==> src/rtl/spi_sclk_frame_gen.sv <==
// SPI master serial-clock generator: prescaled SCLK bursts of a programmable
// number of cycles, with shift/sample strobes, busy/done/abort handshake and wait-mode freeze.
module spi_sclk_frame_gen #(
    parameter int SPPR_W  = 3,
    parameter int SPR_W   = 3,
    parameter int DIV_W   = 12,
    parameter int FRAME_W = 4
) (
    input  logic               PCLK,
    input  logic               PRESET_n,
    input  logic               enable_i,
    input  logic [1:0]         spi_mode_i,
    input  logic               spiswai_i,
    input  logic               ss_i,
    input  logic [SPPR_W-1:0]  sppr_i,
    input  logic [SPR_W-1:0]   spr_i,
    input  logic               cpol_i,
    input  logic               cpha_i,
    input  logic [FRAME_W-1:0] frame_len_i,
    input  logic               start_i,
    output logic               sclk_o,
    output logic               shift_o,
    output logic               sample_o,
    output logic               busy_o,
    output logic               frame_done_o,
    output logic               abort_o,
    output logic [FRAME_W-1:0] bit_cnt_o,
    output logic [DIV_W-1:0]   BaudRateDivisor_o
);

    if (DIV_W < SPPR_W + 2**SPR_W + 1) begin : g_div_w_check
        $error("spi_sclk_frame_gen: DIV_W too small for the largest divisor");
    end

    typedef enum logic [0:0] {
        ST_IDLE = 1'b0,
        ST_RUN  = 1'b1
    } state_t;

    state_t             state_r, state_nxt_s;
    logic [DIV_W-1:0]   cnt_r, cnt_nxt_s;
    logic [FRAME_W:0]   edge_r, edge_nxt_s;
    logic [FRAME_W-1:0] bit_r, bit_nxt_s;
    logic               sclk_r, sclk_nxt_s;
    logic               busy_r, busy_nxt_s;
    logic               done_r, done_nxt_s;
    logic               abort_r, abort_nxt_s;
    logic [SPPR_W-1:0]  sppr_l_r, sppr_l_nxt_s;
    logic [SPR_W-1:0]   spr_l_r, spr_l_nxt_s;
    logic               cpol_l_r, cpol_l_nxt_s;
    logic               cpha_l_r, cpha_l_nxt_s;
    logic [FRAME_W-1:0] fl_l_r, fl_l_nxt_s;
    logic [DIV_W-1:0]   div_r;

    logic [DIV_W-1:0]   half_m1_s;
    logic [SPR_W:0]     spr_p1_s;
    logic               frozen_s;
    logic               abort_req_s;
    logic               tick_s;
    logic               last_s;
    logic               strobe_s;
    logic               lead_s;
    logic               start_ok_s;

    // Half-period uses only the configuration captured when the frame started.
    assign half_m1_s   = ((DIV_W'(sppr_l_r) + DIV_W'(1)) << spr_l_r) - DIV_W'(1);
    assign spr_p1_s    = {1'b0, spr_i} + (SPR_W+1)'(1);
    assign frozen_s    = (spi_mode_i == 2'b01) && spiswai_i;
    assign abort_req_s = ss_i || !enable_i;
    assign tick_s      = (cnt_r == half_m1_s);
    // Edge index 2*frame_len+1 is the final trailing edge of the frame.
    assign last_s      = (edge_r == {fl_l_r, 1'b1});
    assign lead_s      = ~edge_r[0];
    assign strobe_s    = (state_r == ST_RUN) && !frozen_s && tick_s;
    assign start_ok_s  = start_i && enable_i && !ss_i;

    assign shift_o           = strobe_s && (lead_s ? cpha_l_r : !cpha_l_r);
    assign sample_o          = strobe_s && (lead_s ? !cpha_l_r : cpha_l_r);
    assign sclk_o            = sclk_r;
    assign busy_o            = busy_r;
    assign frame_done_o      = done_r;
    assign abort_o           = abort_r;
    assign bit_cnt_o         = bit_r;
    assign BaudRateDivisor_o = div_r;

    // Next-state and next-output logic for the frame sequencer.
    always_comb begin
        state_nxt_s  = state_r;
        cnt_nxt_s    = cnt_r;
        edge_nxt_s   = edge_r;
        bit_nxt_s    = bit_r;
        sclk_nxt_s   = sclk_r;
        busy_nxt_s   = busy_r;
        done_nxt_s   = 1'b0;
        abort_nxt_s  = 1'b0;
        sppr_l_nxt_s = sppr_l_r;
        spr_l_nxt_s  = spr_l_r;
        cpol_l_nxt_s = cpol_l_r;
        cpha_l_nxt_s = cpha_l_r;
        fl_l_nxt_s   = fl_l_r;
        case (state_r)
            ST_IDLE: begin
                sclk_nxt_s = cpol_i;
                cnt_nxt_s  = '0;
                edge_nxt_s = '0;
                bit_nxt_s  = '0;
                busy_nxt_s = 1'b0;
                if (start_ok_s) begin
                    state_nxt_s  = ST_RUN;
                    busy_nxt_s   = 1'b1;
                    sppr_l_nxt_s = sppr_i;
                    spr_l_nxt_s  = spr_i;
                    cpol_l_nxt_s = cpol_i;
                    cpha_l_nxt_s = cpha_i;
                    fl_l_nxt_s   = frame_len_i;
                end else begin
                    state_nxt_s = ST_IDLE;
                end
            end
            ST_RUN: begin
                if (abort_req_s) begin
                    state_nxt_s = ST_IDLE;
                    sclk_nxt_s  = cpol_l_r;
                    cnt_nxt_s   = '0;
                    edge_nxt_s  = '0;
                    bit_nxt_s   = '0;
                    busy_nxt_s  = 1'b0;
                    abort_nxt_s = 1'b1;
                end else if (frozen_s) begin
                    state_nxt_s = ST_RUN;
                end else if (tick_s) begin
                    cnt_nxt_s = '0;
                    if (last_s) begin
                        state_nxt_s = ST_IDLE;
                        sclk_nxt_s  = cpol_l_r;
                        edge_nxt_s  = '0;
                        bit_nxt_s   = '0;
                        busy_nxt_s  = 1'b0;
                        done_nxt_s  = 1'b1;
                    end else begin
                        sclk_nxt_s = ~sclk_r;
                        edge_nxt_s = edge_r + (FRAME_W+1)'(1);
                        if (edge_r[0]) begin
                            bit_nxt_s = bit_r + FRAME_W'(1);
                        end else begin
                            bit_nxt_s = bit_r;
                        end
                    end
                end else begin
                    cnt_nxt_s = cnt_r + DIV_W'(1);
                end
            end
            default: begin
                state_nxt_s = ST_IDLE;
                sclk_nxt_s  = cpol_i;
                cnt_nxt_s   = '0;
                edge_nxt_s  = '0;
                bit_nxt_s   = '0;
                busy_nxt_s  = 1'b0;
            end
        endcase
    end

    // State and output registers with synchronous active-low reset.
    always_ff @(posedge PCLK) begin
        if (!PRESET_n) begin
            state_r  <= ST_IDLE;
            cnt_r    <= '0;
            edge_r   <= '0;
            bit_r    <= '0;
            sclk_r   <= cpol_i;
            busy_r   <= 1'b0;
            done_r   <= 1'b0;
            abort_r  <= 1'b0;
            sppr_l_r <= '0;
            spr_l_r  <= '0;
            cpol_l_r <= 1'b0;
            cpha_l_r <= 1'b0;
            fl_l_r   <= '0;
            div_r    <= '0;
        end else begin
            state_r  <= state_nxt_s;
            cnt_r    <= cnt_nxt_s;
            edge_r   <= edge_nxt_s;
            bit_r    <= bit_nxt_s;
            sclk_r   <= sclk_nxt_s;
            busy_r   <= busy_nxt_s;
            done_r   <= done_nxt_s;
            abort_r  <= abort_nxt_s;
            sppr_l_r <= sppr_l_nxt_s;
            spr_l_r  <= spr_l_nxt_s;
            cpol_l_r <= cpol_l_nxt_s;
            cpha_l_r <= cpha_l_nxt_s;
            fl_l_r   <= fl_l_nxt_s;
            div_r    <= (DIV_W'(sppr_i) + DIV_W'(1)) << spr_p1_s;
        end
    end

endmodule

==> config.mk <==
export PLATFORM = ihp-sg13g2
export DESIGN_NAME = spi_sclk_frame_gen
export DESIGN_NICKNAME = d
export VERILOG_FILES = /design/src/rtl/spi_sclk_frame_gen.sv
export SDC_FILE = /design/constraint.sdc
export NUM_CORES = 1
export LEC_CHECK = 0
export BUFFER_PORTS_ARGS = -buffer_cell sg13g2_buf_4
export CAP_MARGIN = 5
export CELL_PAD_IN_SITES_DETAIL_PLACEMENT = 2
export CELL_PAD_IN_SITES_GLOBAL_PLACEMENT = 2
export CORE_ASPECT_RATIO = 0.75
export CORE_MARGIN = 20
export CORE_UTILIZATION = 30
export DETAILED_ROUTE_END_ITERATION = 12
export GPL_TIMING_DRIVEN = 0
export PLACE_DENSITY = 0.78
export SLEW_MARGIN = 20
export SYNTH_ARGS = -nofsm -noshare
export SYNTH_HDL_FRONTEND = slang
export SYNTH_SLANG_ARGS = --single-unit
==> constraint.sdc <==
create_clock -name PCLK -period 1.7 [get_ports PCLK]
set_input_delay 0.085 -clock PCLK [delete_from_list [all_inputs] [get_ports PCLK]]
set_output_delay 0.085 -clock PCLK [all_outputs]
set_load 0.05 [all_outputs]
==> flow_summary.yaml, run 1 <==
yosys:
  yosys_warnings: 1
  synthMostInstantiatedCell: "dfrbpq_1"
  synth.avg_cell_area_um2: 14.3
  synthMuxAreaShare: 0.0170
  syn_inst: 448
  synthTopCellsByArea: "dfrbpq_1 (38%), a21oi_1 (6.1%), nand2_1 (4.6%)"
  synth_compound_area_frac: 0.150
  synth_comb_area_leader: "simple AND/OR/NAND/NOR gates"
  synth-xor-area-share: 0.0498
  ys_seq_area_frac: 0.382
  synth_top_area_cell: "dfrbpq_1"
  synth_common_cells: "dfrbpq_1 (50), a21oi_1 (43), nand2_1 (41)"
  yosys.area_share.simple: 0.298
  yosysTopAreaCellShare: 0.382
  ys_ff_latch: 50
  synth_cell_type_count: 37
  ys.flop_type: "dfrbpq_1"
  synthesis.area_um2: 6420
pwr:
  p_leak_nw: 791
  switchingPower_w: 0.000583
  switching_share: 0.204
  internal_power_w: 0.00227
  p_seq_frac: 0.572
  clockPowerShare: 0.263
  peakVddDrop_uv: 4660
  power_density_nw_per_um2: 341
  p_comb_frac: 0.165
routing:
  vias_per_cell: 5.86
  vias: 3521
  drt_pass1_iterations: 4
  wl_metal4_um: 294
  wl_metal3_um: 7670
  drt-total-wl_um: 17300
  drc: 0
  final_antenna_net_count: 0
  first_iter_violations: 168
  wl_metal2_um: 9350
  routedWlPerCell_um: 28.8
global_routing:
  grt_pass1_wl_um: 27100
  antenna_found_initial: 0
  grt.overflow.total: 0
  grt_max_degree: 9
  grtUsageTotal: 0.0671
  grt_pass1_vias: 3922
critical_path:
  start_kind: "register"
  slowest_delay_ns: 0.20
  path_max_fanout: 7
  worstRegToRegCells: 16
  slowest_stage: "dfrbpq_2"
  r2r-start: "spr_l_r[1]"
  worstPathArrival_ns: 2.26
  crit_required_ns: 1.76
  worstReg2RegEnd: "edge_r[3]"
  r2r_slack_ns: -0.50
  crit_type: "register to register"
  cp_cell_sequence: "buf_8, buf_16, mux2_1, a221oi_1, mux2_1, a221oi_1, nand4_1, a221oi_1, buf_2, buf_8, buf_16, nand2_2, buf_8, buf_4, or4_1, a21oi_2"
  crit_path_end_kind: "register"
sta:
  drv_fanout: 0
  hold_viol: 0
  fin_crit_sh: 1.30
  rsz0062_at_grt: "true"
  drv_slew: 0
  slew_headroom: 0.898
  setup_slack_ns: -0.504
  clock.fmax_ghz: 0.454
  layout_min_cycle_time_ns: 2.20
  fin_skew_ns: 0.00585
  setup_viol: 24
  tightest_slew_ns: 0.256
final_layout:
  layout-drive-gt1-share: 0.170
  stdcell_area_um2: 8370
  antenna_cells: 0
  fillCellCount: 1388
  syn_to_final_growth_pct: 30.4
  final_util: 0.411
  fin_nets: 616
  fin_cells: 601
min_path:
  min_to: "BaudRateDivisor_o[1]"
  min-delay-start: "sppr_i[0]"
  worstHoldPathCells: 2
  hold_path_class: "input pin to register"
run:
  drv_cap: 0
clock_tree:
  ctsHoldBuffers: 0
  clk_latency_ns: 0.18
  htreeDepth: 3
  clk_pin_slew_worst_paths_ns: 0.04
  clock_path_buffers: 2
  cts_buffers: 9
  cts.sinks: 50
  cts_root_buf: "buf_8"
  cts_tree: "built"
placement:
  placed_cells: 561
  io_buffers: 36
  place_congestion: 0.497
  dpl.hpwl_um: 13100
  dpl_cell_area_um2: 7510
floorplanning:
  core_um2: 20400
  rows: 32
  n_tap_cell: 0
  die_h_um: 167
  ioPinCount: 42
  die_area_um2: 34800
  die_w_um: 209
  start_util: 0.315
outcome:
  failed_checks: "setup timing"
  outcome: "complete, but fails checks"
## how the worst max path moves through the flow
stage          startpoint        end  slack [ns]  depth (start not counted)
5_1_grt        spr_l_r[1]    shift_o       -0.70                         15
3_5_place_dp   spr_l_r[0]  edge_r[3]       -1.21                         16
2_1_floorplan  spr_l_r[1]    shift_o       -0.11                         10
4_1_cts        spr_l_r[1]    shift_o       -0.54                         15
3_3_place_gp   spr_l_r[1]  edge_r[4]       -0.52                         11
6_report       spr_l_r[1]  edge_r[3]       -0.50                         16
## worst max-delay path, delay by kind of cell, from the launching register on
kind | cells | cell delay [ns]
AOI/OAI and AO/OA | 4 | 0.48
buffers and inverters | 7 | 0.62
DFF | 1 | 0.20
muxes | 2 | 0.36
and+or+nand+nor | 3 | 0.42
## layout by cell type, fill, tap and decap left out, drive strengths merged, types with 8 or more instances in the layout
cell type,count
a21oi,45
a221oi,8
and2,12
buf,142
dfrbpq,50
inv,25
nand2,43
nand2b,26
nand3,21
nand4,15
nor2,29
nor2b,16
nor3,13
o21ai,32
tiehi,50
xnor2,13
xor2,9
## cells by family (layout without fill, tap and decap cells)
logic type / Yosys count / in the layout
AND/OR/NAND/NOR: 208 / 208
AO/OA/AOI/OAI: 97 / 97
buffers and inverters: 63 / 167
flip-flops: 50 / 50
XOR/XNOR: 22 / 22
multiplexers: 6 / 6
other: 2 / 51
## through the flow
step,setup TNS (ns),setup slack (ns),hold WS (ns),power (W)
floorplan,-0.417,-0.108,0.188,0.00187
global placement,-9.52,-0.521,0.260,0.00197
detailed placement,-23.42,-1.21,0.250,0.00199
CTS,-9.92,-0.543,0.0493,0.00288
global route,-14.54,-0.705,0.0663,0.00295
finish,-9.43,-0.504,0.0695,0.00285
## flip-flops by register name, indices dropped and copies added, names as in the netlist
signal and flops:
sclk_o 1, abort_o 1, frame_done_o 1, BaudRateDivisor_o 12, fl_l_r 4, cpha_l_r 1
sppr_l_r 3, cpol_l_r 1, bit_cnt_o 4, spr_l_r 3, cnt_r 12, edge_r 5
state_r 1, busy_o 1
## final cells by class
cell class | count | area (µm²) | share of cell area
Buffer | 39 | 479 | 0.0573
Clock buffer | 10 | 220 | 0.0262
Clock inverter | 6 | 32.7 | 0.00390
Inverter | 19 | 111 | 0.0132
Multi-Input combinational cell | 333 | 3350 | 0.400
Sequential cell | 50 | 2460 | 0.294
Tie cell | 51 | 370 | 0.0442
Timing Repair Buffer | 93 | 1350 | 0.161
## routing by layer
layer | part of all wire | GRT usage | vias up
Metal5 | 0 | 0 | -
Metal2 | 0.54 | 0.166 | 1642
Metal4 | 0.017 | 0 | 0
Metal3 | 0.44 | 0.109 | 43
Metal1 | - | - | 1836
## power by group through the flow
| stage | logic (W) | clock network [W] | registers (W) |
|---|---|---|---|
| after floorplan | 0.000207 | 0 | 0.00167 |
| after global placement | 0.000321 | 0 | 0.00164 |
| after detailed placement | 0.000348 | 0 | 0.00165 |
| after CTS | 0.000476 | 0.000771 | 0.00163 |
| after global routing | 0.000511 | 0.000812 | 0.00163 |
| final | 0.000470 | 0.000750 | 0.00163 |
## what timing repair did
| action | in CTS | in global routing |
|---|---|---|
| setup buffers | 27 | 4 |
| pin swaps | 27 | 6 |
| setup endpoints to repair | 27 | 27 |
| hold endpoints to repair | 0 | 0 |
| gates resized for setup | 60 | 7 |
Note: power is estimated with default switching activity, not from simulation.
==> inputs of run 2 (changes only) <==
--- a/config.mk
+++ b/config.mk
@@ -12,9 +12,10 @@
 export CORE_ASPECT_RATIO = 0.75
 export CORE_MARGIN = 20
 export CORE_UTILIZATION = 30
+export CTS_BUF_LIST = sg13g2_buf_8
 export DETAILED_ROUTE_END_ITERATION = 12
 export GPL_TIMING_DRIVEN = 0
-export PLACE_DENSITY = 0.78
+export PLACE_DENSITY = 0.75
 export SLEW_MARGIN = 20
 export SYNTH_ARGS = -nofsm -noshare
 export SYNTH_HDL_FRONTEND = slang
==> constraint.sdc (replaced) <==
create_clock -name PCLK -period 2.18 [get_ports PCLK]
set_input_delay 0.109 -clock PCLK [delete_from_list [all_inputs] [get_ports PCLK]]
set_output_delay 0.109 -clock PCLK [all_outputs]
set_load 0.05 [all_outputs]
==> run 2 against run 1 <==
Net effect:
- the flow still finishes with violations (setup timing)
- clock power shrank 22%
- total power shrank 19%
- hold slack gained 0.018 ns
- via count grew 5.5%
- largest cell class unchanged
==> flow_summary.yaml, run 2 (synthesis results as in run 1) <==
sta:
  layout_min_cycle_time_ns: 2.36
  fin_skew_ns: 0.00435
  rsz0062_at_grt: "true"
  hold_viol: 0
  slew_headroom: 0.897
  drv_slew: 0
  setup_viol: 19
  fin_crit_sh: 1.08
  tns_ns: -1.88
  setup_slack_ns: -0.180
  tightest_slew_ns: 0.257
  drv_fanout: 0
  clock.fmax_ghz: 0.424
placement:
  place_ws_ns: -0.740
  io_buffers: 36
  dpl.hpwl_um: 13300
  place_congestion: 0.496
critical_path:
  r2r_slack_ns: -0.18
  worstRegToRegCells: 17
  start_kind: "register"
  r2r-start: "sppr_l_r[1]"
  slowest_stage: "dfrbpq_2"
  crit_path_end_kind: "primary output"
  cp_cell_sequence: "buf_16, buf_8, and3_1, a22oi_1, or2_1, a221oi_1, o21ai_1, buf_1, buf_1, a221oi_1, buf_2, buf_2, and2_2, and3_1, buf_8"
  worstPathArrival_ns: 2.25
  crit_required_ns: 2.07
  crit_type: "register to primary output"
  path_max_fanout: 4
  worstReg2RegEnd: "edge_r[2]"
  slowest_delay_ns: 0.21
clock_tree:
  clk_pin_slew_worst_paths_ns: 0.04
  cts_root_buf: "buf_8"
  cts_buffers: 9
  clk_latency_ns: 0.18
  clock_path_buffers: 2
  cts_tree: "built"
  ctsHoldBuffers: 0
  htreeDepth: 3
  cts.sinks: 50
min_path:
  min_to: "BaudRateDivisor_o[1]"
  worstHoldPathCells: 2
  min-delay-start: "sppr_i[0]"
  hold_path_class: "input pin to register"
final_layout:
  antenna_cells: 0
  fin_nets: 644
  mostFrequentLayoutCell: "buf_1"
  syn_to_final_growth_pct: 39.6
  mostFrequentLayoutCells: "buf_1 (75), tiehi (50), dfrbpq_1 (46)"
  final_util: 0.439
  layout-drive-gt1-share: 0.199
floorplanning:
  rows: 32
  n_tap_cell: 0
  die_h_um: 167
  ioPinCount: 42
  core_um2: 20400
  die_w_um: 209
  die_area_um2: 34800
  start_util: 0.315
global_routing:
  grt.overflow.total: 0
  grt_pass1_vias: 4035
  antenna_found_initial: 0
  grt_max_degree: 9
  grtUsageTotal: 0.0723
  grt_pass1_wl_um: 28900
routing:
  wl_metal3_um: 8350
  drt_pass1_iterations: 4
  wl_metal4_um: 396
  first_iter_violations: 212
  routedWlPerCell_um: 30.4
  drc: 0
  drt-total-wl_um: 19100
  wl_metal2_um: 10300
  vias: 3713
  vias_per_cell: 5.91
  final_antenna_net_count: 0
pwr:
  power_w: 0.00230
  power_density_nw_per_um2: 256
  p_leak_nw: 771
  peakVddDrop_uv: 5080
run:
  drv_cap: 0
outcome:
  outcome: "complete, but fails checks"
  failed_checks: "setup timing"
run 2: cell count changes in the layout (fill, tap and decap cells not counted), sizes merged:
cell / previous run / this run
buf: 142 / 169
run 2: area by class of cell:
class	count	area, µm²
clock buffer	9	212
inverter	19	111
buffer	40	566
tie	51	370
sequential	50	2460
multi-input combinational	333	3400
fill	1336	11400
timing repair buffer	120	1800
clock inverter	6	32.7
run 2: timing repair:
action	4_1_cts	5_1_grt
gates resized for setup	66	42
pin swaps	32	39
setup endpoints to repair	24	26
setup buffers	50	25
run 2: how the worst max path moves through the flow:
stage / start / to / slack (ns) / depth (start not counted)
finish: sppr_l_r[1] / sample_o / -0.18 / 15
global route: sppr_l_r[1] / shift_o / -0.29 / 16
CTS: sppr_l_r[1] / shift_o / -0.03 / 16
detailed placement: spr_l_r[0] / edge_r[3] / -0.74 / 17
global placement: spr_l_r[1] / edge_r[4] / -0.06 / 11
floorplan: spr_l_r[1] / shift_o / 0.09 / 10
run 2: metal layers:
layer	GRT usage	vias up	part of all wire
Metal4	0.000891	0	0.021
Metal2	0.183	1774	0.54
Metal5	0	-	0
Metal1	-	1887	-
Metal3	0.114	52	0.44
run 2: critical path: cells and delay by family (launching register included):
family | cells | cell delay, ns
AOI/OAI and AO/OA | 4 | 0.63
buffers and inverters | 7 | 0.68
DFF | 1 | 0.21
and+or+nand+nor | 4 | 0.56
run 2: report_power, final:
group / switching (W) / total, W / internal (W)
clock network: 0.000269 / 0.000583 / 0.000313
registers: 0.00000681 / 0.00127 / 0.00126
logic: 0.000201 / 0.000443 / 0.000242
total: 0.000477 / 0.00230 / 0.00182
run 2: metrics by stage:
stage	instances	instance area (µm²)	hold slack, ns
6_report	628	8960	0.0875
5_1_grt	628	8960	0.0821
2_1_floorplan	497	6770	0.212
3_5_place_dp	561	7500	0.274
4_1_cts	618	8550	0.0672
3_3_place_gp	533	7300	0.285
==> inputs of run 3 (changes only) <==
--- a/config.mk
+++ b/config.mk
@@ -5,6 +5,7 @@
 export SDC_FILE = /design/constraint.sdc
 export NUM_CORES = 1
 export LEC_CHECK = 0
+export ABC_AREA = 1
 export BUFFER_PORTS_ARGS = -buffer_cell sg13g2_buf_4
 export CAP_MARGIN = 5
 export CELL_PAD_IN_SITES_DETAIL_PLACEMENT = 2
@@ -15,8 +16,8 @@
 export CTS_BUF_LIST = sg13g2_buf_8
 export DETAILED_ROUTE_END_ITERATION = 12
 export GPL_TIMING_DRIVEN = 0
-export PLACE_DENSITY = 0.75
-export SLEW_MARGIN = 20
+export PLACE_DENSITY = 0.78
+export SLEW_MARGIN = 10
 export SYNTH_ARGS = -nofsm -noshare
 export SYNTH_HDL_FRONTEND = slang
 export SYNTH_SLANG_ARGS = --single-unit
==> constraint.sdc (replaced) <==
create_clock -name PCLK -period 2.95 [get_ports PCLK]
set_input_delay 0.1475 -clock PCLK [delete_from_list [all_inputs] [get_ports PCLK]]
set_output_delay 0.1475 -clock PCLK [all_outputs]
set_load 0.05 [all_outputs]
==> run 3 against run 2 <==
Net effect:
- the run now ends clean
- clock skew about the same
- core utilization shrank 5.9 points
- cell area is 25% lower
- first-iteration DRC count fell by 66%
- setup slack better by 0.73 ns
- hold slack better by 0.095 ns
- cell count decreased by 15%
- clock power down 28%
- critical path type unchanged
==> flow_summary.yaml, run 3 <==
outcome:
  outcome: "finished, final reports clean"
floorplanning:
  ioPinCount: 42
  core_um2: 17700
  start_util: 0.312
  die_area_um2: 31000
  rows: 30
  die_h_um: 158
  n_tap_cell: 0
  die_w_um: 197
global_routing:
  grtUsageTotal: 0.0601
  grt_pass1_vias: 3250
  grt.overflow.total: 0
  grt_max_degree: 9
  grt_pass1_wl_um: 21400
  antenna_found_initial: 0
critical_path:
  start_kind: "register"
  critPathTopFamily: "simple AND/OR/NAND/NOR gates"
  r2r-start: "spr_l_r[0]"
  path_max_fanout: 6
  worstPathArrival_ns: 2.25
  crit_required_ns: 2.80
  crit_start: "spr_l_r[0]"
  slowest_delay_ns: 0.26
  cp_cell_sequence: "inv_1, nand2_1, nand2_1, nand2_2, nor2_1, nor2_2, nand2_1, nor2_1, nand2_1, nand2_1, xnor2_1, nand2_1, nor2_1, nand2_1, nor2_2, nand4_1, nor2b_1, buf_4"
  cp_common_cell: "nand2_1"
  crit_buf_inv: 2
  slowest_stage: "nand4_1"
  crit_path_end_kind: "primary output"
  crit_type: "register to primary output"
pwr:
  p_leak_nw: 697
  power_density_nw_per_um2: 231
  internal_power_w: 0.00124
  p_comb_frac: 0.123
  clockPowerShare: 0.268
  peakVddDrop_uv: 4040
  switching_share: 0.202
  switchingPower_w: 0.000315
  power_w: 0.00156
  p_seq_frac: 0.610
min_path:
  min-delay-start: "frame_len_i[1]"
  hold_path_class: "input pin to register"
clock_tree:
  cts_tree: "built"
  cts_setup_buffers: 0
  cts-resized-gates: 0
  cts_root_buf: "buf_8"
  clk_latency_ns: 0.18
  cts_buffers: 9
  ctsHoldBuffers: 0
  cts.sinks: 50
  clk_pin_slew_worst_paths_ns: 0.03
  htreeDepth: 3
  clock_path_buffers: 2
sta:
  slew_headroom: 0.890
  fin_crit_sh: 0.814
  drv_slew: 0
  tightest_slew_ns: 0.275
  drv_fanout: 0
  hold_viol: 0
  tns_ns: 0
  setup_viol: 0
  layout_min_cycle_time_ns: 2.40
  fin_skew_ns: 0.00450
  clock.fmax_ghz: 0.417
  rsz0062_at_grt: "false"
placement:
  dpl.hpwl_um: 11300
  io_buffers: 39
  place_congestion: 0.490
yosys:
  synth_comb_area_leader: "simple AND/OR/NAND/NOR gates"
  synth_compound_area_frac: 0.111
  synth.avg_cell_area_um2: 13.1
  yosysTopAreaCellShare: 0.443
  yosys.area_share.simple: 0.315
  synth-xor-area-share: 0.0551
  synth_cell_type_count: 28
  synth_common_cells: "nand2_1 (88), inv_1 (59), dfrbpq_1 (50)"
  ys.flop_type: "dfrbpq_1"
  synthTopCellsByArea: "dfrbpq_1 (44%), nand2_1 (12%), a21oi_1 (6.1%)"
  yosys_warnings: 1
  synthMostInstantiatedCell: "nand2_1"
  ys_ff_latch: 50
  synthMuxAreaShare: 0
  synthesis.area_um2: 5530
  ys_seq_area_frac: 0.443
  synth_top_area_cell: "dfrbpq_1"
  syn_inst: 421
routing:
  first_iter_violations: 72
  final_antenna_net_count: 0
  drt_pass1_iterations: 4
  vias: 2860
  routedWlPerCell_um: 25.2
  drc: 0
  drt-total-wl_um: 13400
  vias_per_cell: 5.38
final_layout:
  syn_to_final_growth_pct: 22.1
  mostFrequentLayoutCell: "nand2_1"
  ff_latch_area_um2: 2450
  layout-drive-gt1-share: 0.122
  fin_nets: 548
  fillCellCount: 1277
  antenna_cells: 0
  multi_input_area_um2: 2660
  mostFrequentLayoutCells: "nand2_1 (88), inv_1 (65), dfrbpq_1 (50), tiehi (50), nor2_1 (44)"
run:
  drv_cap: 0
[run 3: stage by stage]
| step | worst slack, ns | instances | area, µm² | hold slack [ns] | utilization |
|---|---|---|---|---|---|
| 2_1_floorplan | 1.08 | 470 | 5890 | 0.265 | - |
| 3_3_place_gp | 0.806 | 509 | 6450 | 0.283 | 0.364 |
| 3_5_place_dp | 0.725 | 517 | 6510 | 0.290 | 0.367 |
| 4_1_cts | 0.549 | 532 | 6760 | 0.165 | 0.381 |
| 5_1_grt | 0.256 | 532 | 6760 | 0.173 | 0.381 |
| 6_report | 0.549 | 532 | 6760 | 0.182 | 0.381 |
[run 3: final cells by class]
| class | instances | share of cell area |
|---|---|---|
| multi-input cells | 299 | 0.394 |
| flip-flops and latches | 50 | 0.363 |
| repair buffers | 47 | 0.0924 |
| tie cells | 51 | 0.0548 |
| inverters | 61 | 0.0497 |
| clock buffers | 9 | 0.0314 |
| plain buffers | 9 | 0.0107 |
| clock inverters | 6 | 0.00483 |
[run 3: path summary, 6_finish.rpt]
kind / endpoint / slack [ns] / cells past startpoint
worst min-delay path: fl_l_r[1] / 0.18 / 3
worst max-delay path: shift_o / 0.55 / 18
worst min register to register: busy_o / 0.30 / 2
worst max register to register: cnt_r[1] / 0.70 / 18
[run 3: layer usage]
| layer | track usage | vias up | wire (µm) | part of all wire |
|---|---|---|---|---|
| Metal1 | - | 1561 | - | - |
| Metal2 | 0.148 | 1291 | 7190 | 0.54 |
| Metal3 | 0.0990 | 6 | 6160 | 0.46 |
| Metal4 | 0 | 2 | 26 | 0.0019 |
| Metal5 | 0 | - | 7 | 0.00052 |
[run 3: logic make-up after synthesis]
kind of cell           after synthesis
XOR/XNOR                            21
buffers and inverters               70
other                                2
AND/OR/NAND/NOR                    212
flip-flops                          50
AO/OA/AOI/OAI                       66
[run 3: power by group through the flow]
stage	combinational, W	clock (W)	sequential (W)
after global placement	0.000183	0	0.000958
after floorplan	0.000110	0	0.000974
after detailed placement	0.000192	0	0.000959
after global routing	0.000214	0.000454	0.000951
final	0.000192	0.000417	0.000950
after CTS	0.000193	0.000433	0.000950
[run 3: worst reg2reg max path, stage by stage, from the launching register on]
cell	delay, ns
dfrbpq_1	0.25
inv_1	0.15
nand2_1	0.08
nand2_1	0.08
nand2_2	0.06
nor2_1	0.06
nor2_2	0.10
nand3_1	0.18
nor3_2	0.14
nand3_1	0.15
nand2_1	0.07
nand2_2	0.06
nor2_1	0.08
nor2_2	0.07
nand2_2	0.05
nand2_2	0.12
nand2_2	0.14
nand2_2	0.15
nor3_1	0.12
